This run uses the ASAP7 PDK with modified .lib files. The gates' delay, capacitance and power values were changed, so the results differ from those of the original ASAP7. The other PDK files (.lef, .gds, wire RC) are unchanged.

===== src/rtl/joystick_scan.sv =====
// Multi-port joystick front end: sync, debounce, round-robin change events.
// Optional autofire on the fire bit when JOY_AUTOFIRE_EN is defined.
module joystick_scan #(
  parameter int NUM_JOY    = 2,
  parameter int BTN_W      = 5,
  parameter int DEB_CYCLES = 250000,
  parameter int CNT_W      = 18,
`ifdef JOY_AUTOFIRE_EN
  parameter int AF_HALF    = 2500000,
`endif
  localparam int CHAN_W    = (NUM_JOY > 1) ? $clog2(NUM_JOY) : 1
) (
  input  logic                     i_clk50,
  input  logic                     i_rst_n,
  input  logic [NUM_JOY*BTN_W-1:0] i_joy,
  output logic [NUM_JOY*BTN_W-1:0] o_joy,
  output logic                     o_evt_valid,
  input  logic                     i_evt_ready,
  output logic [CHAN_W-1:0]        o_evt_chan,
  output logic [BTN_W-1:0]         o_evt_state,
  output logic                     o_evt_ovf
`ifdef JOY_AUTOFIRE_EN
  ,
  input  logic [NUM_JOY-1:0]       i_af_en
`endif
);

  localparam int FIRE_BIT = 4;
`ifdef JOY_AUTOFIRE_EN
  localparam int AF_W = $clog2(AF_HALF + 1);
`endif

  logic [NUM_JOY-1:0]       pending_vec;
  logic [NUM_JOY-1:0]       ovf_vec;
  logic [NUM_JOY*BTN_W-1:0] stable_all;

  logic                     grant_found;
  logic [CHAN_W-1:0]        grant_idx;
  logic                     load;
  logic [BTN_W-1:0]         sel_state;
  logic                     sel_ovf;

  logic                     evt_valid_reg;
  logic [CHAN_W-1:0]        evt_chan_reg;
  logic [BTN_W-1:0]         evt_state_reg;
  logic                     evt_ovf_reg;
  logic [CHAN_W-1:0]        last_grant_reg;

  assign load = grant_found && (!evt_valid_reg || i_evt_ready);

  for (genvar gi = 0; gi < NUM_JOY; gi++) begin : g_port
    logic [BTN_W-1:0] sync1_reg;
    logic [BTN_W-1:0] sync2_reg;
    logic [BTN_W-1:0] synced_prev_reg;
    logic [BTN_W-1:0] stable_reg;
    logic [CNT_W-1:0] cnt_reg;
    logic             pending_reg;
    logic             ovf_reg;
    logic [BTN_W-1:0] synced;
    logic             differs;
    logic             restart;
    logic             deb_done;
    logic             grant;

    assign synced   = ~sync2_reg;
    assign differs  = (synced != stable_reg);
    // A change while already counting means the input is still bouncing.
    assign restart  = (cnt_reg != '0) && (synced != synced_prev_reg);
    assign deb_done = differs && !restart && (cnt_reg == CNT_W'(DEB_CYCLES - 1));
    assign grant    = load && (grant_idx == CHAN_W'(gi));

    always_ff @(posedge i_clk50) begin
      if (!i_rst_n) begin
        sync1_reg       <= '1;
        sync2_reg       <= '1;
        synced_prev_reg <= '0;
        stable_reg      <= '0;
        cnt_reg         <= '0;
        pending_reg     <= 1'b0;
        ovf_reg         <= 1'b0;
      end else begin
        sync1_reg       <= i_joy[gi*BTN_W +: BTN_W];
        sync2_reg       <= sync1_reg;
        synced_prev_reg <= synced;

        if (!differs || restart) begin
          cnt_reg <= '0;
        end else if (deb_done) begin
          cnt_reg    <= '0;
          stable_reg <= synced;
        end else begin
          cnt_reg <= cnt_reg + CNT_W'(1);
        end

        // A completion coinciding with the load re-arms pending for the new state.
        if (grant) begin
          pending_reg <= deb_done;
          ovf_reg     <= 1'b0;
        end else if (deb_done) begin
          pending_reg <= 1'b1;
          ovf_reg     <= ovf_reg | pending_reg;
        end
      end
    end

    assign pending_vec[gi]                = pending_reg;
    assign ovf_vec[gi]                    = ovf_reg;
    assign stable_all[gi*BTN_W +: BTN_W]  = stable_reg;

`ifdef JOY_AUTOFIRE_EN
    logic [AF_W-1:0]  af_cnt_reg;
    logic             af_phase_reg;
    logic [BTN_W-1:0] joy_out;

    always_ff @(posedge i_clk50) begin
      if (!i_rst_n || !stable_reg[FIRE_BIT]) begin
        af_cnt_reg   <= '0;
        af_phase_reg <= 1'b1;
      end else if (af_cnt_reg == AF_W'(AF_HALF - 1)) begin
        af_cnt_reg   <= '0;
        af_phase_reg <= ~af_phase_reg;
      end else begin
        af_cnt_reg <= af_cnt_reg + AF_W'(1);
      end
    end

    always_comb begin
      joy_out           = stable_reg;
      joy_out[FIRE_BIT] = stable_reg[FIRE_BIT] & (af_phase_reg | ~i_af_en[gi]);
    end

    assign o_joy[gi*BTN_W +: BTN_W] = joy_out;
`else
    assign o_joy[gi*BTN_W +: BTN_W] = stable_reg;
`endif
  end

  // Round-robin: ports above the last grant first, then wrap to port 0.
  always_comb begin
    grant_found = 1'b0;
    grant_idx   = '0;
    for (int j = 0; j < NUM_JOY; j++) begin
      if (!grant_found && pending_vec[j] && (j > int'(last_grant_reg))) begin
        grant_found = 1'b1;
        grant_idx   = CHAN_W'(j);
      end
    end
    for (int j = 0; j < NUM_JOY; j++) begin
      if (!grant_found && pending_vec[j] && (j <= int'(last_grant_reg))) begin
        grant_found = 1'b1;
        grant_idx   = CHAN_W'(j);
      end
    end
  end

  always_comb begin
    sel_state = '0;
    sel_ovf   = 1'b0;
    for (int j = 0; j < NUM_JOY; j++) begin
      if (CHAN_W'(j) == grant_idx) begin
        sel_state = stable_all[j*BTN_W +: BTN_W];
        sel_ovf   = ovf_vec[j];
      end
    end
  end

  always_ff @(posedge i_clk50) begin
    if (!i_rst_n) begin
      evt_valid_reg  <= 1'b0;
      evt_chan_reg   <= '0;
      evt_state_reg  <= '0;
      evt_ovf_reg    <= 1'b0;
      last_grant_reg <= CHAN_W'(NUM_JOY - 1);
    end else if (load) begin
      evt_valid_reg  <= 1'b1;
      evt_chan_reg   <= grant_idx;
      evt_state_reg  <= sel_state;
      evt_ovf_reg    <= sel_ovf;
      last_grant_reg <= grant_idx;
    end else if (i_evt_ready) begin
      evt_valid_reg <= 1'b0;
    end
  end

  assign o_evt_valid = evt_valid_reg;
  assign o_evt_chan  = evt_chan_reg;
  assign o_evt_state = evt_state_reg;
  assign o_evt_ovf   = evt_ovf_reg;

endmodule

===== config.mk =====
export PLATFORM = asap7
export DESIGN_NAME = joystick_scan
export DESIGN_NICKNAME = d
export VERILOG_FILES = /design/src/rtl/joystick_scan.sv
export SDC_FILE = /design/constraint.sdc
export NUM_CORES = 1
export LEC_CHECK = 0
export BUFFER_PORTS_ARGS = -buffer_cell BUFx2_ASAP7_75t_R
export CORE_MARGIN = 0.5
export CORE_UTILIZATION = 54
export CORNER = WC
export CTS_CLUSTER_SIZE = 14
export DETAILED_ROUTE_END_ITERATION = 8
export PLACE_DENSITY = 0.78
export SETUP_SLACK_MARGIN = 5.0
export SLEW_MARGIN = 20
export SYNTH_ARGS = -nofsm -noshare
export SYNTH_HDL_FRONTEND = slang
export SYNTH_SLANG_ARGS = --single-unit
export WC_NLDM_LIB_FILES = /design/modified/asap7sc7p5t_AO_RVT_SS_nldm_211120.lib /design/modified/asap7sc7p5t_INVBUF_RVT_SS_nldm_220122.lib /design/modified/asap7sc7p5t_OA_RVT_SS_nldm_211120.lib /design/modified/asap7sc7p5t_SIMPLE_RVT_SS_nldm_211120.lib /design/modified/asap7sc7p5t_SEQ_RVT_SS_nldm_220123.lib

===== constraint.sdc =====
# times in ps, capacitances in fF
create_clock -name i_clk50 -period 555 [get_ports i_clk50]
set_input_delay 27.75 -clock i_clk50 [delete_from_list [all_inputs] [get_ports i_clk50]]
set_output_delay 27.75 -clock i_clk50 [all_outputs]
set_load 2 [all_outputs]

===== asap7_excerpts/config.mk =====
# Some lines of asap7/config.mk
# The design's config.mk overrides what is set with ?=.
export DONT_USE_CELLS          = *x1p*_ASAP7* *xp*_ASAP7*
export DONT_USE_CELLS          += SDF* ICG*
export MIN_ROUTING_LAYER       ?= M2
export MIN_CLK_ROUTING_LAYER   ?= M4
export MAX_ROUTING_LAYER       ?= M7

===== asap7_excerpts/tech.lef =====
# Some lines of asap7/lef/asap7_tech_1x_201209.lef
LAYER M1
  TYPE ROUTING ;
  DIRECTION VERTICAL ;
  PITCH 0.036 ;
  WIDTH 0.018 ;
END M1
LAYER M2
  TYPE ROUTING ;
  DIRECTION HORIZONTAL ;
  WIDTH 0.018 ;
  PITCH 0.045 0.036 ;
END M2
LAYER M3
  TYPE ROUTING ;
  DIRECTION VERTICAL ;
  PITCH 0.036 ;
  WIDTH 0.018 ;
END M3
LAYER M4
  TYPE ROUTING ;
  DIRECTION HORIZONTAL ;
  PITCH 0.048 ;
  WIDTH 0.024 ;
END M4
LAYER M5
  TYPE ROUTING ;
  DIRECTION VERTICAL ;
  PITCH 0.048 ;
  WIDTH 0.024 ;
END M5
LAYER M6
  TYPE ROUTING ;
  DIRECTION HORIZONTAL ;
  PITCH 0.064 ;
  WIDTH 0.032 ;
END M6
LAYER M7
  TYPE ROUTING ;
  DIRECTION VERTICAL ;
  PITCH 0.064 ;
  WIDTH 0.032 ;
  TYPE ROUTING ;
  DIRECTION VERTICAL ;
END M7
# Some lines of asap7/lef/asap7sc7p5t_28_R_1x_220121a.lef
SITE asap7sc7p5t
  CLASS CORE ;
  SIZE 0.054 BY 0.270 ;
END asap7sc7p5t

===== asap7_excerpts/setRC.tcl =====
# Some lines of asap7/setRC.tcl
# kohm/um and fF/um, for estimates until the routed wires are extracted.
set_layer_rc -layer M2 -resistance 4.62311E-02 -capacitance 1.84542E-01
set_layer_rc -layer M3 -resistance 3.63251E-02 -capacitance 1.53955E-01
set_layer_rc -layer M4 -resistance 2.03083E-02 -capacitance 1.89434E-01
set_layer_rc -layer M5 -resistance 1.93005E-02 -capacitance 1.71593E-01
set_layer_rc -layer M6 -resistance 1.18619E-02 -capacitance 1.76146E-01
set_layer_rc -layer M7 -resistance 1.25311E-02 -capacitance 1.47030E-01
set_wire_rc -signal -resistance 3.23151E-02 -capacitance 1.73323E-01
set_wire_rc -clock -resistance 5.13971E-02 -capacitance 1.44549E-01

===== asap7_excerpts/modified/cells.lib =====
/* modified .lib (not the original values) */
/* Excerpt of the modified library that the flow read. Cells: for some kinds of gate, the type with
   the most instances after synthesis (run 1). It also covers part of the worst setup path after
   layout (run 1). Delay tables are given for some arcs of that path, cut to the rows and columns
   near its slews and loads. Where several tables fit an arc's edges, the slowest sets its delay;
   tables that set no delay on this path are left out. The other tables are samples, cut to their
   first index points. All files have the units and conditions of the first. Everything else is left
   out. */
/* /design/modified/asap7sc7p5t_AO_RVT_SS_nldm_211120.lib (modified) */
library (asap7sc7p5t_AO_RVT_SS_nldm_211120) {
  delay_model : table_lookup;
  capacitive_load_unit (1,ff);
  leakage_power_unit : "1pW";
  time_unit : "1ps";
  voltage_unit : "1V";
  nom_voltage : 0.63;
  lu_table_template (delay_template_7x7_x1) {
    variable_1 : input_net_transition;
    variable_2 : total_output_net_capacitance;
  }
  cell (AO21x1_ASAP7_75t_R) {
    area : 0.08748;
    leakage_power () {
      value : 1292.41;
    }
    pin (Y) {
      direction : output;
      function : "(A1 * A2) + (B)";
      timing () {
        related_pin : "A1";
        timing_sense : positive_unate;
        timing_type : combinational;
        cell_rise (delay_template_7x7_x1) {
          index_1 ("5, 10, 20");
          index_2 ("0.72, 1.44, 2.88");
          values ( \
            "23.5492, 28.5603, 37.7927", \
            "24.7543, 29.7684, 38.9994", \
            "27.0851, 32.0664, 41.3005" \
          );
        }
      }
    }
    pin (A1) {
      direction : input;
      capacitance : 0.524796;
    }
    pin (A2) {
      direction : input;
      capacitance : 0.538817;
    }
    pin (B) {
      direction : input;
      capacitance : 0.539724;
    }
  }
}
/* /design/modified/asap7sc7p5t_INVBUF_RVT_SS_nldm_220122.lib (modified) */
library (asap7sc7p5t_INVBUF_RVT_SS_nldm_211120) {
  lu_table_template (delay_template_7x7_x1) {
    variable_1 : input_net_transition;
    variable_2 : total_output_net_capacitance;
  }
  cell (BUFx2_ASAP7_75t_R) {
    area : 0.0729;
    leakage_power () {
      value : 1885.9;
    }
    pin (Y) {
      direction : output;
      function : "A";
      timing () {
        related_pin : "A";
        timing_sense : positive_unate;
        timing_type : combinational;
        cell_rise (delay_template_7x7_x1) {
          index_1 ("5, 10, 20");
          index_2 ("1.44, 2.88, 5.76");
          values ( \
            "23.1867, 28.2196, 37.3971", \
            "24.989, 30.0443, 39.1275", \
            "28.4021, 33.4119, 42.5979" \
          );
        }
      }
    }
    pin (A) {
      direction : input;
      capacitance : 0.45585;
    }
  }
  cell (INVx1_ASAP7_75t_R) {
    area : 0.04374;
    leakage_power () {
      value : 495.011;
    }
    pin (Y) {
      direction : output;
      function : "!A";
      timing () {
        related_pin : "A";
        timing_sense : negative_unate;
        timing_type : combinational;
        cell_rise (delay_template_7x7_x1) {
          index_1 ("5, 10, 20");
          index_2 ("0.72, 1.44");
          values ( \
            "13.9104, 20.4726", \
            "16.3877, 22.9951", \
            "21.294, 28.0403" \
          );
        }
      }
    }
    pin (A) {
      direction : input;
      capacitance : 0.491951;
    }
  }
}
/* /design/modified/asap7sc7p5t_OA_RVT_SS_nldm_211120.lib (modified) */
library (asap7sc7p5t_OA_RVT_SS_nldm_211120) {
  lu_table_template (delay_template_7x7_x1) {
    variable_1 : input_net_transition;
    variable_2 : total_output_net_capacitance;
  }
  cell (OA211x2_ASAP7_75t_R) {
    area : 0.11664;
    leakage_power () {
      value : 1616.2;
    }
    pin (Y) {
      direction : output;
      function : "(A1 * B * C) + (A2 * B * C)";
      timing () {
        related_pin : "A1";
        timing_sense : positive_unate;
        timing_type : combinational;
        cell_rise (delay_template_7x7_x1) {
          index_1 ("5, 10, 20");
          index_2 ("1.44, 2.88");
          values ( \
            "52.2108, 61.2146", \
            "54.1255, 63.1073", \
            "58.2121, 67.2201" \
          );
        }
      }
    }
    pin (A1) {
      direction : input;
      capacitance : 0.362014;
    }
    pin (A2) {
      direction : input;
      capacitance : 0.385122;
    }
    pin (B) {
      direction : input;
      capacitance : 0.291954;
    }
    pin (C) {
      direction : input;
      capacitance : 0.300125;
    }
  }
}
/* /design/modified/asap7sc7p5t_SIMPLE_RVT_SS_nldm_211120.lib (modified) */
library (asap7sc7p5t_SIMPLE_RVT_SS_nldm_211120) {
  lu_table_template (delay_template_7x7_x1) {
    variable_1 : input_net_transition;
    variable_2 : total_output_net_capacitance;
  }
  power_lut_template (power_template_7x7_x1) {
    variable_1 : input_transition_time;
    variable_2 : total_output_net_capacitance;
  }
  cell (AND2x2_ASAP7_75t_R) {
    area : 0.08748;
    pin (Y) {
      direction : output;
      function : "(A * B)";
      timing () {
        related_pin : "B";
        timing_sense : positive_unate;
        timing_type : combinational;
        cell_rise (delay_template_7x7_x1) {
          index_1 ("10, 20");
          index_2 ("1.44, 2.88, 5.76");
          values ( \
            "33.4957, 39.9165, 51.1941", \
            "37.1345, 43.5377, 54.8547" \
          );
        }
      }
    }
    pin (A) {
      direction : input;
      capacitance : 0.393796;
    }
    pin (B) {
      direction : input;
      capacitance : 0.431541;
    }
  }
  cell (AND3x1_ASAP7_75t_R) {
    area : 0.08748;
    leakage_power () {
      value : 1673.66;
    }
    pin (Y) {
      direction : output;
      function : "(A * B * C)";
    }
    pin (A) {
      direction : input;
      capacitance : 0.482828;
    }
    pin (B) {
      direction : input;
      capacitance : 0.449797;
    }
    pin (C) {
      direction : input;
      capacitance : 0.449102;
    }
  }
  cell (NAND2x1_ASAP7_75t_R) {
    area : 0.08748;
    leakage_power () {
      value : 1040.3;
    }
    pin (Y) {
      direction : output;
      function : "(!A) + (!B)";
      timing () {
        related_pin : "A";
        timing_sense : negative_unate;
        timing_type : combinational;
        cell_rise (delay_template_7x7_x1) {
          index_1 ("5, 10, 20");
          index_2 ("0.72, 1.44");
          values ( \
            "12.077, 15.9064", \
            "13.4035, 17.2658", \
            "16.2578, 20.0966" \
          );
        }
      }
      internal_power () {
        related_pin : "B";
        rise_power (power_template_7x7_x1) {
          index_1 ("5, 10, 20");
          index_2 ("0.72, 1.44, 2.88");
          values ( \
            "0.216768, 0.223548, 0.22848", \
            "0.207865, 0.216355, 0.222235", \
            "0.200952, 0.205531, 0.214103" \
          );
        }
      }
    }
    pin (A) {
      direction : input;
      capacitance : 0.934148;
    }
    pin (B) {
      direction : input;
      capacitance : 0.933688;
    }
  }
  cell (NOR2x1_ASAP7_75t_R) {
    area : 0.08748;
    leakage_power () {
      value : 1325.48;
    }
    pin (Y) {
      direction : output;
      function : "(!A * !B)";
      timing () {
        related_pin : "A";
        timing_sense : negative_unate;
        timing_type : combinational;
        cell_rise (delay_template_7x7_x1) {
          index_1 ("5, 10");
          index_2 ("0.72, 1.44");
          values ( \
            "14.7814, 19.7105", \
            "16.5114, 21.4771" \
          );
        }
      }
    }
    pin (A) {
      direction : input;
      capacitance : 0.695752;
    }
    pin (B) {
      direction : input;
      capacitance : 0.707184;
    }
  }
  cell (OR2x2_ASAP7_75t_R) {
    area : 0.08748;
    leakage_power () {
      value : 1106.17;
    }
    pin (Y) {
      direction : output;
      function : "(A) + (B)";
    }
    pin (A) {
      direction : input;
      capacitance : 0.430461;
    }
    pin (B) {
      direction : input;
      capacitance : 0.443007;
    }
  }
  cell (OR5x1_ASAP7_75t_R) {
    area : 0.11664;
    pin (Y) {
      direction : output;
      function : "(A) + (B) + (C) + (D) + (E)";
      timing () {
        related_pin : "D";
        timing_sense : positive_unate;
        timing_type : combinational;
        cell_fall (delay_template_7x7_x1) {
          index_1 ("20, 40, 80, 160");
          index_2 ("0.72, 1.44, 2.88");
          values ( \
            "105.301, 115.575, 131.799", \
            "110.074, 120.339, 136.553", \
            "118.297, 128.571, 144.734", \
            "129.147, 139.846, 156.832" \
          );
        }
      }
    }
    pin (A) {
      direction : input;
      capacitance : 0.439583;
    }
    pin (B) {
      direction : input;
      capacitance : 0.395612;
    }
    pin (C) {
      direction : input;
      capacitance : 0.394207;
    }
    pin (D) {
      direction : input;
      capacitance : 0.395371;
    }
    pin (E) {
      direction : input;
      capacitance : 0.42922;
    }
  }
  cell (XOR2x2_ASAP7_75t_R) {
    area : 0.16038;
    leakage_power () {
      value : 2468.65;
    }
    pin (Y) {
      direction : output;
      function : "(A * !B) + (!A * B)";
      timing () {
        related_pin : "B";
        timing_sense : negative_unate;
        timing_type : combinational;
        when : "A";
        cell_rise (delay_template_7x7_x1) {
          index_1 ("40, 80");
          index_2 ("1.44, 2.88");
          values ( \
            "55.738, 61.2869", \
            "64.9493, 70.4843" \
          );
        }
      }
      internal_power () {
        related_pin : "B";
        when : "!A";
        rise_power (power_template_7x7_x1) {
          index_1 ("5, 10, 20");
          index_2 ("1.44, 2.88");
          values ( \
            "0.176887, 0.182297", \
            "0.175801, 0.180993", \
            "0.174333, 0.179319" \
          );
        }
      }
    }
    pin (A) {
      direction : input;
      capacitance : 0.576133;
    }
    pin (B) {
      direction : input;
      capacitance : 0.612786;
    }
  }
}
/* /design/modified/asap7sc7p5t_SEQ_RVT_SS_nldm_220123.lib (modified) */
library (asap7sc7p5t_SEQ_RVT_SS_nldm_220123) {
  lu_table_template (delay_template_7x7) {
    variable_1 : input_net_transition;
    variable_2 : total_output_net_capacitance;
  }
  power_lut_template (passive_power_template_7x1) {
    variable_1 : input_transition_time;
  }
  cell (DFFHQNx1_ASAP7_75t_R) {
    area : 0.2916;
    leakage_power () {
      value : 2235.25;
    }
    pin (QN) {
      direction : output;
      function : "IQN";
      timing () {
        related_pin : "CLK";
        timing_sense : non_unate;
        timing_type : rising_edge;
        cell_fall (delay_template_7x7) {
          index_1 ("20, 40, 80");
          index_2 ("0.72, 1.44, 2.88");
          values ( \
            "90.7375, 100.868, 116.828", \
            "99.0721, 109.198, 125.161", \
            "112.052, 122.167, 138.124" \
          );
        }
      }
    }
    pin (CLK) {
      direction : input;
      capacitance : 0.410907;
      internal_power () {
        when : "(!D * !QN)";
        fall_power (passive_power_template_7x1) {
          index_1 ("5, 10, 20");
          values ( \
            "0.622797, 0.619895, 0.614241" \
          );
        }
      }
    }
    pin (D) {
      direction : input;
      capacitance : 0.482748;
    }
    ff (IQN,IQNN) {
      clocked_on : "CLK";
      next_state : "!D";
    }
  }
}

(results with the modified .lib)
# Yosys cells after proc, flatten, opt, wreduce, memory -nomap -nowiden
# Index checks and enable logic that the tools add are counted.
[word_totals]
ff_bits = 89
in_bits = 13
out_inout_bits = 18
[classes]
addsub = 2
n_lt_le_gt_ge = 2
n_eq_ne = 6
muxes = 13
bitwise = 8
n_reduce_logical = 34
[op_table]
columns = ["op", "count"]
rows = [
  ["adder 18 x 1 -> 18 bit, second input constant", 2],
  ["== test 18 bit, second input constant", 2],
  ["nonzero test 18 bit", 2],
  ["!= test 5 bit", 4],
  ["logical AND 1 bit", 13],
  ["2-to-1 mux 1 bit", 12],
  ["inverter 5 bit", 2],
  ["logical NOT 1 bit", 7],
  ["nonzero test 2 bit", 3],
  ["OR reduction 3 bit", 2],
  ["2-to-1 mux 5 bit", 1],
  ["inverter 1 bit", 4],
  ["AND reduction 2 bit", 2],
  ["OR reduction 2 bit", 2],
  ["logical OR 1 bit", 3],
  ["bitwise OR 1 bit", 2],
  ["greater-than comparator 1 bit, first input constant", 1],
  ["less-or-equal comparator 1 bit, first input constant", 1],
]

# Logic depth before layout (Yosys ltp)
# Gate-level depths: netlist (run 1).
[logic_depth]
depth_word = 13
depth_mapped = 8

# Worst setup path after synthesis (run 1)
# No wires, ideal clock.
[synth_path]
kind = "reg2reg"
from = "reg g_port[0].cnt_reg[1]"
to = "reg g_port[0].cnt_reg[15]"
setup_time_ps = 34.7
arrival_ps = 584.1
slack_ps = -63.9
path_stages_with_launch = 6
path_buffers = 0
period_less_slack_ps = 618.9
path_cell_list = "DFFHQNx1 -> OR5x1 -> OR5x1 -> OR4x1 -> XOR2x2 -> AND2x2"
[synth_between]
elab_chain_cells = 6
word_cells_on_any_way = 9
cone_classes = "add/sub (1); eq/ne (1); reduce/logical (7)"
[synth_rtl]
columns = ["element", "line_no", "text"]
rows = [
  ["start, declared", "56", "logic [CNT_W-1:0] cnt_reg;"],
  ["start signal, assigned", "92", "cnt_reg <= cnt_reg + CNT_W'(1);"],
  ["branches (longest 6 deep; another with adder 18 x 1 -> 18 bit)", "--", ""],
]
# Several ways; the timed one is not identified.
# A chain may end at the register's enable or synchronous reset.

# Final worst setup path (run 1)
[layout_path]
from = "reg g_port[0].cnt_reg[0]"
to = "reg g_port[0].cnt_reg[15]"
# Same word-level chain as after synthesis.

# Cells and area after synthesis (run 1), for the excerpt's cell types
[synth_cell_usage]
columns = ["cell_type", "count", "total_area_um2"]
rows = [
  ["DFFHQNx1", 89, 25.952],
  ["NAND2x1", 37, 3.237],
  ["AND3x1", 30, 2.624],
  ["XOR2x2", 26, 4.170],
  ["INVx1", 25, 1.094],
  ["AND2x2", 22, 1.925],
  ["OR2x2", 18, 1.575],
  ["BUFx2", 15, 1.094],
  ["OA211x2", 13, 1.516],
  ["AO21x1", 12, 1.050],
  ["NOR2x1", 10, 0.875],
  ["OR5x1", 7, 0.816],
  ["other types (12)", 64, 7.290],
  ["total", 368, 53.217],
]

# Cell delays on the worst setup path of the routed design (run 1)
# Loads are pin plus wire capacitance. Wire resistance can move a delay away from a plain table lookup.
[layout_path_start]
kind = "reg2reg"
launch_clk_at_ps = 91.2
[layout_arcs]
columns = ["cell_type", "pins", "edges", "input_wire_delay_ps", "in_slew_ps", "fanout", "load_fF", "cell_delay_ps"]
rows = [
  ["DFFHQNx1", "CLK->QN", "rise->fall", 0.0, 56.1, 2, 1.04, 108.8],
  ["OR5x1", "E->Y", "fall->fall", 0.0, 41.9, 2, 1.23, 119.0],
  ["OR5x1", "D->Y", "fall->fall", 0.1, 45.9, 3, 1.83, 125.8],
  ["OR4x1", "C->Y", "fall->fall", 0.2, 56.8, 3, 2.03, 109.2],
  ["XOR2x2", "B->Y", "fall->rise", 0.2, 54.9, 1, 0.49, 55.5],
  ["AND2x2", "B->Y", "rise->rise", 0.0, 13.3, 1, 0.55, 30.8],
]
[layout_path_end]
arrival_ps = 641.0
t_required_ps = 629.9
slack_ps = -11.2

(results with the modified .lib)
==> flow_metrics.py, run 1 <==
metrics = {
    "placement": {
        "port_buffers": 30,
        "place_area_sq_um": 59.47,
        "gp_congestion": 0.5318,
        "hpwl_microns": 599,
        "pre_cts_ws_ps": -16.98,
        "dp.cells": 490,
    },
    "global_route": {
        "grt_usage_pct": 8.947,
        "grt_pass1_wl_microns": 1396,
        "grt_start_max_net_pins": 34,
        "grt_pass1_vias": 3288,
        "grt_overflow": 0,
    },
    "logic_synthesis": {
        "syn_area_per_cell_sq_um": 0.1446,
        "netlist_instances": 368,
        "synth_cell_type_count": 24,
        "seq_area_frac_synth_pct": 48.77,
        "synth_seq_cells": 89,
        "yosysWarnings": 1,
        "synth_nets": 381,
        "netlist_area_sq_um": 53.22,
    },
    "final_layout": {
        "largest_reg_flops": 36,
        "finalInstanceArea_sq_um": 63.80,
        "fin_cells": 534,
        "syn2layout_area_growth_pct": 19.89,
        "antenna_cells": 0,
        "final_cell_mix": "89 x DFFHQNx1, 62 x BUFx2, 40 x BUFx3",
        "final_common_cell": "DFFHQNx1",
        "nets": 470,
        "drive_above_1_share_pct": 43.51,
    },
    "floorplanning": {
        "initial_core_util_pct": 55.40,
        "placementRows": 36,
        "die_w_microns": 10.93,
        "core_area_sq_um": 96.05,
        "io_pins": 31,
        "fp.dieH_microns": 10.93,
        "dieArea_sq_um": 119.4,
    },
    "route": {
        "num_vias": 3528,
        "vias_per_cell": 6.607,
        "first_pass_iters": 3,
        "wl_per_cell_microns": 1.566,
        "drc": 0,
        "routed_wl_microns": 836,
        "ant_nets": 0,
        "drt-initial-drc-count": 100,
    },
    "clocking": {
        "clockBufferDepth": 2,
        "cts.sinks": 89,
        "clkSlewWorstSetupHoldPaths_ps": 62,
        "cts-htree-levels": 3,
        "numCtsBuffers": 9,
        "cts_tree": "built",
        "cts_root_buf": "BUFx2",
        "clk_latency_ps": 95,
    },
    "timing": {
        "period_share_pct": 102.0,
        "relSlewSlack_pct": 57.55,
        "fmax_ghz": 1.766,
        "fin_crit_ps": 566.2,
        "finalHoldViolCount": 0,
        "setup_viol": 5,
        "setup-tns-final_ps": -48.64,
        "maxSlewViolCount": 0,
        "finClkSkew_ps": 11.51,
        "tightest_slew_ps": 135.9,
        "rsz0062_at_grt": "yes",
        "setup_slack_ps": -11.16,
    },
    "pwr": {
        "swShare_pct": 17.12,
        "pwr-share-clk_pct": 31.4,
        "p_leak_nw": 749.1,
        "peakVddDrop_mv": 2.099,
        "power.share.sequential_pct": 62.3,
        "p_sw_mw": 0.05759,
        "p_per_area_nw_per_um2": 5273,
        "power.total_mw": 0.3364,
        "p_int_mw": 0.2781,
        "comb_power_share_pct": 6.4,
    },
    "setup_path": {
        "critPathArrivalTime_ps": 641,
        "rr_endpoint": "g_port[0].cnt_reg[15]",
        "ff2ff_setup_slack_ps": -11,
        "critPathKind": "reg -> reg",
        "worstReg2RegStart": "g_port[0].cnt_reg[0]",
        "startpoint": "g_port[0].cnt_reg[0]",
        "required_ps": 630,
        "reg2reg_depth": 5,
        "worstPathMaxFanout": 3,
        "endpoint_kind": "flip-flop",
        "critPathCapture": "g_port[0].cnt_reg[15]",
        "worstSetupStartpointType": "flip-flop",
    },
    "flow_run": {
        "cap_violations": 0,
    },
    "hold_path": {
        "min_from": "i_joy[9]",
        "hold_path.class": "in -> reg",
    },
    "outcome": {
        "failed_checks": "setup timing",
        "run_status": "complete, but fails checks",
    },
}
power by group through the flow:
stage               Sequential (mW)  Clock (mW)  Combinational [mW]
finish                        0.210       0.105              0.0214
detailed placement            0.218           0              0.0188
floorplan                     0.218           0              0.0151
CTS                           0.210       0.107              0.0212
global placement              0.218           0              0.0186
global route                  0.210       0.111              0.0223
critical path, cell delays in order (launching register included):
cell	delay, ps
DFFHQNx1	109
OR5x1	119
OR5x1	126
OR4x1	109
XOR2x2	56
AND2x2	31
synthesized netlist by cell type:
cell      instances  area share (%)
OR4x1            12             2.3
BUFx3             1            0.16
OR3x1            12             2.0
AND4x1           11             2.1
AO21x1           12             2.0
NAND3x1           1            0.30
OR2x2            18             3.0
XOR2x2           26             7.8
AND3x1           30             4.9
OA211x2          13             2.8
OR5x1             7             1.5
OAI21x1           6             1.3
AND2x2           22             3.6
OA21x2            4            0.77
NOR3x1            2            0.60
AO31x2            1            0.44
NAND2x1          37             6.1
INVx1            25             2.1
NOR2x1           10             1.6
AND5x1            5             1.1
OA222x2           6             2.0
DFFHQNx1         89              49
BUFx2            15             2.1
AOI21x1           3            0.66
per-layer routing:
| layer | vias up | wire (microns) | track usage (%) |
|---|---|---|---|
| M7 | - | 0 | 0 |
| M6 | 0 | 0 | 0 |
| M5 | 0 | 17 | 2.654 |
| M4 | 25 | 59 | 3.231 |
| M3 | 152 | 403 | 17.42 |
| M2 | 1903 | 356 | 20.55 |
| M1 | 1448 | - | - |
cell type report:
cell class	instances	area, sq um
Sequential cell	89	25.95
Clock inverter	4	0.3645
Timing Repair Buffer	94	7.480
Clock buffer	12	1.648
Multi-Input combinational cell	238	25.17
Fill cell	443	32.25
Inverter	25	1.094
Tap cell	72	2.100
metrics by stage:
step / utilization (%) / hold WS (ps)
global route: 66.42 / 1.300
global placement: 61.92 / 73.38
floorplan: - / 55.67
detailed placement: 61.92 / 76.67
CTS: 66.03 / 8.615
finish: 66.42 / 13.27
kinds of logic after synthesis:
| group | share of synthesized area [%] |
|---|---|
| buf+inv | 4.274 |
| compound gates | 9.973 |
| xor+xnor | 7.836 |
| flops | 48.77 |
| simple gates | 29.15 |
how the worst min path moves through the flow:
| stage | to | slack (ps) | depth (start not counted) |
|---|---|---|---|
| 3_5_place_dp | g_port[0].sync2_reg[0] | 77 | 1 |
| 5_1_grt | g_port[1].sync1_reg[4] | 1 | 4 |
| 4_1_cts | g_port[0].sync1_reg[1] | 9 | 4 |
| 2_1_floorplan | g_port[0].sync1_reg[0] | 56 | 1 |
| 6_report | g_port[1].sync1_reg[4] | 13 | 4 |
| 3_3_place_gp | g_port[0].sync2_reg[0] | 73 | 1 |
timing repair:
item | 4_1_cts | 5_1_grt
hold buffers | 23 | 0
hold endpoints to repair | 21 | 0
setup endpoints to repair | 8 | 16
pin swaps | 10 | 12
resized for setup | 0 | 2
setup buffers | 4 | 3
No activity file was read; power rests on OpenSTA's default activity.
==> inputs of run 2 (changes only) <==
--- a/config.mk
+++ b/config.mk
@@ -7,5 +7,6 @@
 export LEC_CHECK = 0
+export ABC_AREA = 1
 export BUFFER_PORTS_ARGS = -buffer_cell BUFx2_ASAP7_75t_R
 export CORE_MARGIN = 0.5
-export CORE_UTILIZATION = 54
+export CORE_UTILIZATION = 55
 export CORNER = WC
@@ -13,3 +14,3 @@
 export DETAILED_ROUTE_END_ITERATION = 8
-export PLACE_DENSITY = 0.78
+export PLACE_DENSITY = 0.79
 export SETUP_SLACK_MARGIN = 5.0
--- a/constraint.sdc
+++ b/constraint.sdc
@@ -4,2 +4,2 @@
 set_output_delay 27.75 -clock i_clk50 [all_outputs]
-set_load 2 [all_outputs]
+set_load 5 [all_outputs]
(results with the modified .lib)
==> run 2 against run 1 <==
  * The flow now finishes without violations
  * Final cell count is 14% higher
  * First-iteration DRC count down 24%
  * Sequential share of layout area shrank 4.8 points
  * Non-clock buffer count is 50 lower
  * Global-route usage shrank 0.96 points
  * Core utilization shrank 4.6 points
  * Clock skew is 5.6 ps lower
  * Combinational power up 17%
  * Count of clock-buffer cells in the layout fell by 2
  * Sequential power is essentially flat
  * Critical path type unchanged
  * Critical endpoint is now g_port[0].cnt_reg[7]
==> flow_metrics.py, run 2 <==
metrics = {
    "setup_path": {
        "critPathArrivalTime_ps": 528,
        "crit_cells": 6,
        "required_ps": 634,
        "critPathKind": "reg -> reg",
        "worstSetupStartpointType": "flip-flop",
        "critPathBufInv": 1,
        "cp_top_family": "simple AND/OR/NAND/NOR gates",
        "ff2ff_setup_slack_ps": 106,
        "worstPathMaxFanout": 16,
        "endpoint_kind": "flip-flop",
        "cpPeakStageDelay_ps": 110,
        "reg2reg_depth": 6,
        "slowest_stage": "DFFHQNx1",
        "crit_chain": "INVx1, NAND3x2, NOR3x2, NOR2x1, NAND2x2, NOR3x1",
        "worstReg2RegStart": "g_port[0].cnt_reg[3]",
        "startpoint": "g_port[0].cnt_reg[3]",
    },
    "floorplanning": {
        "die_w_microns": 11.94,
        "core_area_sq_um": 117.2,
        "placementRows": 40,
        "dieArea_sq_um": 142.6,
        "io_pins": 31,
        "fp.dieH_microns": 11.94,
        "initial_core_util_pct": 56.16,
    },
    "logic_synthesis": {
        "synth_commonest_cells": "91 x NAND2x1, 89 x DFFHQNx1, 63 x NOR2x1, 62 x INVx1, 26 x XOR2x2",
        "synth-async-reset-ratio_pct": 0,
        "synthTopCellsByArea": "DFFHQNx1 39%, NAND2x1 12%, NOR2x1 8.4%",
        "yosysWarnings": 1,
        "netlist_instances": 479,
        "synth_seq_cells": 89,
        "yosysMostFrequentCell": "NAND2x1",
        "synthFlopType": "DFFHQNx1",
        "yosys.area.top_type": "DFFHQNx1",
        "synth_cell_type_count": 28,
        "syn_area_per_cell_sq_um": 0.1374,
        "synth_top_area_share_pct": 39.42,
        "seq_area_frac_synth_pct": 39.42,
        "netlist_area_sq_um": 65.83,
        "synth_nets": 492,
    },
    "final_layout": {
        "final_cell_mix": "91 x NAND2x1, 89 x DFFHQNx1, 63 x NOR2x1",
        "largest_reg_flops": 36,
        "nets": 537,
        "syn2layout_area_growth_pct": 10.03,
        "antenna_cells": 0,
        "final_util_pct": 61.79,
        "drive_above_1_share_pct": 27.79,
        "final_common_cell": "NAND2x1",
    },
    "clocking": {
        "numCtsBuffers": 9,
        "cts.sinks": 89,
        "clkSlewWorstSetupHoldPaths_ps": 38,
        "clk_latency_ps": 87,
        "cts_tree": "built",
        "cts_setup_buffers": 0,
        "cts-htree-levels": 3,
        "ctsHoldBuffers": 10,
        "cts_root_buf": "BUFx4",
        "cts_resized": 0,
        "clockBufferDepth": 2,
    },
    "pwr": {
        "p_leak_nw": 686.7,
        "peakVddDrop_mv": 2.823,
        "p_per_area_nw_per_um2": 4445,
    },
    "global_route": {
        "grt_start_max_net_pins": 26,
        "grt_pass1_wl_microns": 1464,
        "grt_overflow": 0,
        "grt_usage_pct": 7.991,
        "grt_pass1_vias": 3427,
    },
    "timing": {
        "setup-tns-final_ps": 0,
        "finalHoldViolCount": 0,
        "relSlewSlack_pct": 43.53,
        "setup_viol": 0,
        "period_share_pct": 80.95,
        "rsz0062_at_grt": "no",
        "fmax_ghz": 2.226,
        "maxSlewViolCount": 0,
        "fin_crit_ps": 449.3,
        "finClkSkew_ps": 5.926,
        "tightest_slew_ps": 180.7,
    },
    "route": {
        "ant_nets": 0,
        "drt-initial-drc-count": 76,
        "num_vias": 3485,
        "drc": 0,
        "vias_per_cell": 5.722,
        "wl_per_cell_microns": 1.360,
        "first_pass_iters": 3,
        "routed_wl_microns": 828,
    },
    "placement": {
        "gp_congestion": 0.5124,
        "port_buffers": 30,
        "hpwl_microns": 632.4,
    },
    "outcome": {
        "run_status": "complete, no violations",
    },
    "hold_path": {
        "hold_path.class": "in -> reg",
        "min_from": "i_evt_ready",
        "whs_path_depth": 3,
    },
    "flow_run": {
        "cap_violations": 0,
    },
}
==> run 2: final cells by class <==
class                   count  area [sq um]
flip-flops and latches     89         25.95
repair buffers             44         3.251
multi-input cells         309         35.65
clock inverters             6        0.9623
fillers                   567         44.79
well taps                  80         2.333
clock buffers              10         1.035
inverters                  71         3.251
==> run 2: final timing paths <==
kind,to
setup / recovery,g_port[0].cnt_reg[7]
setup reg to reg,g_port[0].cnt_reg[7]
hold reg to reg,g_port[0].sync2_reg[4]
hold / removal,o_evt_valid
==> run 2: per-stage QoR <==
| stage | cell area, sq um | worst slack [ps] | total power, mW | std cells | hold WS [ps] |
|---|---|---|---|---|---|
| 3_5_place_dp | 69.63 | 112.8 | 0.2435 | 582 | 73.93 |
| 2_1_floorplan | 65.83 | 132.6 | 0.2411 | 479 | 56.57 |
| 5_1_grt | 72.43 | 82.04 | 0.3288 | 609 | 1.129 |
| 3_3_place_gp | 69.63 | 122.9 | 0.2431 | 582 | 73.84 |
| 6_report | 72.43 | 105.7 | 0.3220 | 609 | 5.454 |
| 4_1_cts | 72.36 | 103.9 | 0.3236 | 608 | 3.806 |
==> run 2: kinds of logic after synthesis <==
logic type	after synthesis	share of synthesized area, %
AND/OR/NAND/NOR	231	37.67
flip-flops	89	39.42
XOR/XNOR	40	9.767
AO/OA/AOI/OAI	38	6.711
buffers and inverters	81	6.423
==> run 2: where the power goes <==
group / internal, mW / total [mW] / switching, mW
sequential: 0.209 / 0.211 / 0.00226
combinational: 0.0111 / 0.0251 / 0.0135
clock: 0.0369 / 0.0859 / 0.0489
total: 0.257 / 0.322 / 0.0647
==> run 2: worst register-to-register path, stage by stage, from the launching register on <==
cell and delay (ps):
DFFHQNx1 110, INVx1 58, NAND3x2 28, NOR3x2 51, NOR2x1 53, NAND2x2 90
NOR3x1 52
==> run 2: per-layer routing <==
layer	global-route usage (%)	up-vias	wire, microns
M7	0	-	0
M6	0	0	0
M5	3.119	0	21
M4	1.556	18	38
M3	15.23	79	395
M2	19.44	1854	373
M1	-	1534	-
==> inputs of run 3 (changes only) <==
PLACE_DENSITY = 0.76   (was 0.79)
clock period = 430 ps   (was 555 ps; I/O delays follow)
(results with the modified .lib)
==> run 3 against run 2 <==
  * Non-clock buffer count is 50 higher
  * Flip-flop and latch count is the same
  * Worst setup slack worse by 86 ps
  * Combinational power increased by 68%
  * Cell area up 6.8%
  * Core utilization grew 4.2 points
  * Register-to-register slack lost 86 ps
  * Final cell count increased by 8.2%
  * Sequential share of layout area shrank 2.3 points
==> flow_metrics.py, run 3 (synthesized netlist as in run 2, its figures left out) <==
metrics = {
    "outcome": {
        "run_status": "complete, no violations",
    },
    "pwr": {
        "power.share.sequential_pct": 62.7,
        "p_sw_mw": 0.09229,
        "p_per_area_nw_per_um2": 5592,
        "p_int_mw": 0.3395,
        "power.total_mw": 0.4326,
        "p_leak_nw": 791.8,
        "peakVddDrop_mv": 3.013,
        "pwr-share-clk_pct": 27.6,
        "comb_power_share_pct": 9.7,
        "swShare_pct": 21.33,
    },
    "timing": {
        "relSlewSlack_pct": 59.74,
        "setup-tns-final_ps": 0,
        "setup_viol": 0,
        "setup_slack_ps": 19.41,
        "tightest_slew_ps": 128.8,
        "rsz0062_at_grt": "no",
        "fmax_ghz": 2.436,
        "finClkSkew_ps": 7.698,
        "maxSlewViolCount": 0,
        "whs_ps": 4.002,
        "fin_crit_ps": 410.6,
        "period_share_pct": 95.49,
        "finalHoldViolCount": 0,
    },
    "floorplanning": {
        "core_area_sq_um": 117.2,
        "fp.dieH_microns": 11.94,
        "die_w_microns": 11.94,
        "dieArea_sq_um": 142.6,
        "io_pins": 31,
        "placementRows": 40,
        "initial_core_util_pct": 56.16,
    },
    "global_route": {
        "grt_pass1_vias": 3554,
        "grt_start_max_net_pins": 21,
        "grt_usage_pct": 8.051,
        "grt_overflow": 0,
        "grt_pass1_wl_microns": 1467,
    },
    "setup_path": {
        "startpoint": "g_port[1].sync2_reg[1]",
        "cpPeakStageDelay_ps": 127,
        "cp_top_family": "simple AND/OR/NAND/NOR gates",
        "slowest_stage": "DFFHQNx1",
        "critPathKind": "reg -> reg",
        "worstSetupStartpointType": "flip-flop",
        "crit_chain": "XOR2x2, NAND2x1, NOR3x1, INVx1, NAND2x1, NOR2x1, AND2x2",
        "crit_top_cell": "NAND2x1",
        "worstPathMaxFanout": 5,
        "required_ps": 495,
        "reg2reg_depth": 7,
        "crit_cells": 7,
        "critPathArrivalTime_ps": 475,
        "critPathBufInv": 1,
        "endpoint_kind": "flip-flop",
        "worstReg2RegStart": "g_port[1].sync2_reg[1]",
    },
    "placement": {
        "dp.cells": 605,
        "pre_cts_ws_ps": 13.47,
        "gp_congestion": 0.5185,
        "port_buffers": 30,
        "hpwl_microns": 666.8,
        "place_area_sq_um": 71.65,
    },
    "final_layout": {
        "antenna_cells": 0,
        "finalInstanceArea_sq_um": 77.36,
        "nets": 587,
        "final_cell_mix": "90 x NAND2x1, 89 x DFFHQNx1, 63 x NOR2x1",
        "final_common_cell": "NAND2x1",
        "largest_reg_flops": 36,
        "final_util_pct": 66.00,
        "multi_input_area_sq_um": 35.71,
        "regArea_sq_um": 25.95,
        "fillers": 587,
        "fin_cells": 659,
        "drive_above_1_share_pct": 34.20,
        "syn2layout_area_growth_pct": 17.52,
    },
    "route": {
        "drc": 0,
        "first_pass_iters": 4,
        "routed_wl_microns": 872,
        "num_vias": 3752,
        "vias_per_cell": 5.693,
        "wl_per_cell_microns": 1.323,
        "drt-initial-drc-count": 47,
        "ant_nets": 0,
    },
    "clocking": {
        "numCtsBuffers": 9,
        "cts.sinks": 89,
        "clkSlewWorstSetupHoldPaths_ps": 41,
        "cts_tree": "built",
        "cts_root_buf": "BUFx4",
        "clockBufferDepth": 2,
        "cts-htree-levels": 3,
        "clk_latency_ps": 89,
    },
    "hold_path": {
        "hold_path.class": "in -> reg",
        "whs_path_depth": 3,
        "min_from": "i_rst_n",
    },
    "flow_run": {
        "cap_violations": 0,
    },
}
-- run 3: cell count changes in the layout (fill, tap and decap cells not counted) --
| cell | delta |
|---|---|
| BUFx2 | +12 |
| BUFx3 | +36 |
| BUFx4f | -1 |
| BUFx6f | +2 |
| CKINVDCx8 | +2 |
| INVx3 | -3 |
| INVx5 | +1 |
| INVx8 | +1 |
| NAND2x1 | -1 |
| NAND2x2 | +1 |
-- run 3: metal layers --
layer	wire length (microns)	track usage [%]	vias up
M4	43	1.613	21
M3	438	16.42	90
M2	373	18.49	2007
M6	0	0	0
M1	-	-	1634
M5	17	2.882	0
M7	0	0	-
-- run 3: worst reg2reg max path, delay by kind of cell, from the launching register on --
kind                      cells  stage delay [ps]
buffers and inverters         1               44
xor gates and xnor gates      1               55
and+or+nand+nor               5              163
DFF                           1              127
-- run 3: cell type report --
cell class                 instances  area share [%]
multi-input combinational        309           46.16
sequential                        89           33.55
timing repair buffer              94           9.781
inverter                          71           4.203
tap                               80           3.015
clock inverter                     7           2.111
clock buffer                       9           1.187
-- run 3: timing repair --
item | CTS | global route
hold endpoints to repair | 14 | 0
setup endpoints to repair | 0 | 22
resized for setup | 0 | 1
hold buffers | 23 | 0
setup buffers | 0 | 15
-- run 3: path summary, 6_finish.rpt --
check,end,slack [ps]
max reg2reg,g_port[1].cnt_reg[0],19
max,g_port[1].cnt_reg[0],19
min reg2reg,g_port[0].sync2_reg[0],74
min,o_evt_valid,4
-- run 3: power groups by stage --
stage / sequential, mW / clock [mW] / combinational, mW
2_1_floorplan: 0.283 / 0 / 0.0283
3_3_place_gp: 0.283 / 0 / 0.0332
3_5_place_dp: 0.283 / 0 / 0.0336
4_1_cts: 0.271 / 0.122 / 0.0367
5_1_grt: 0.271 / 0.128 / 0.0439
6_report: 0.271 / 0.119 / 0.0421
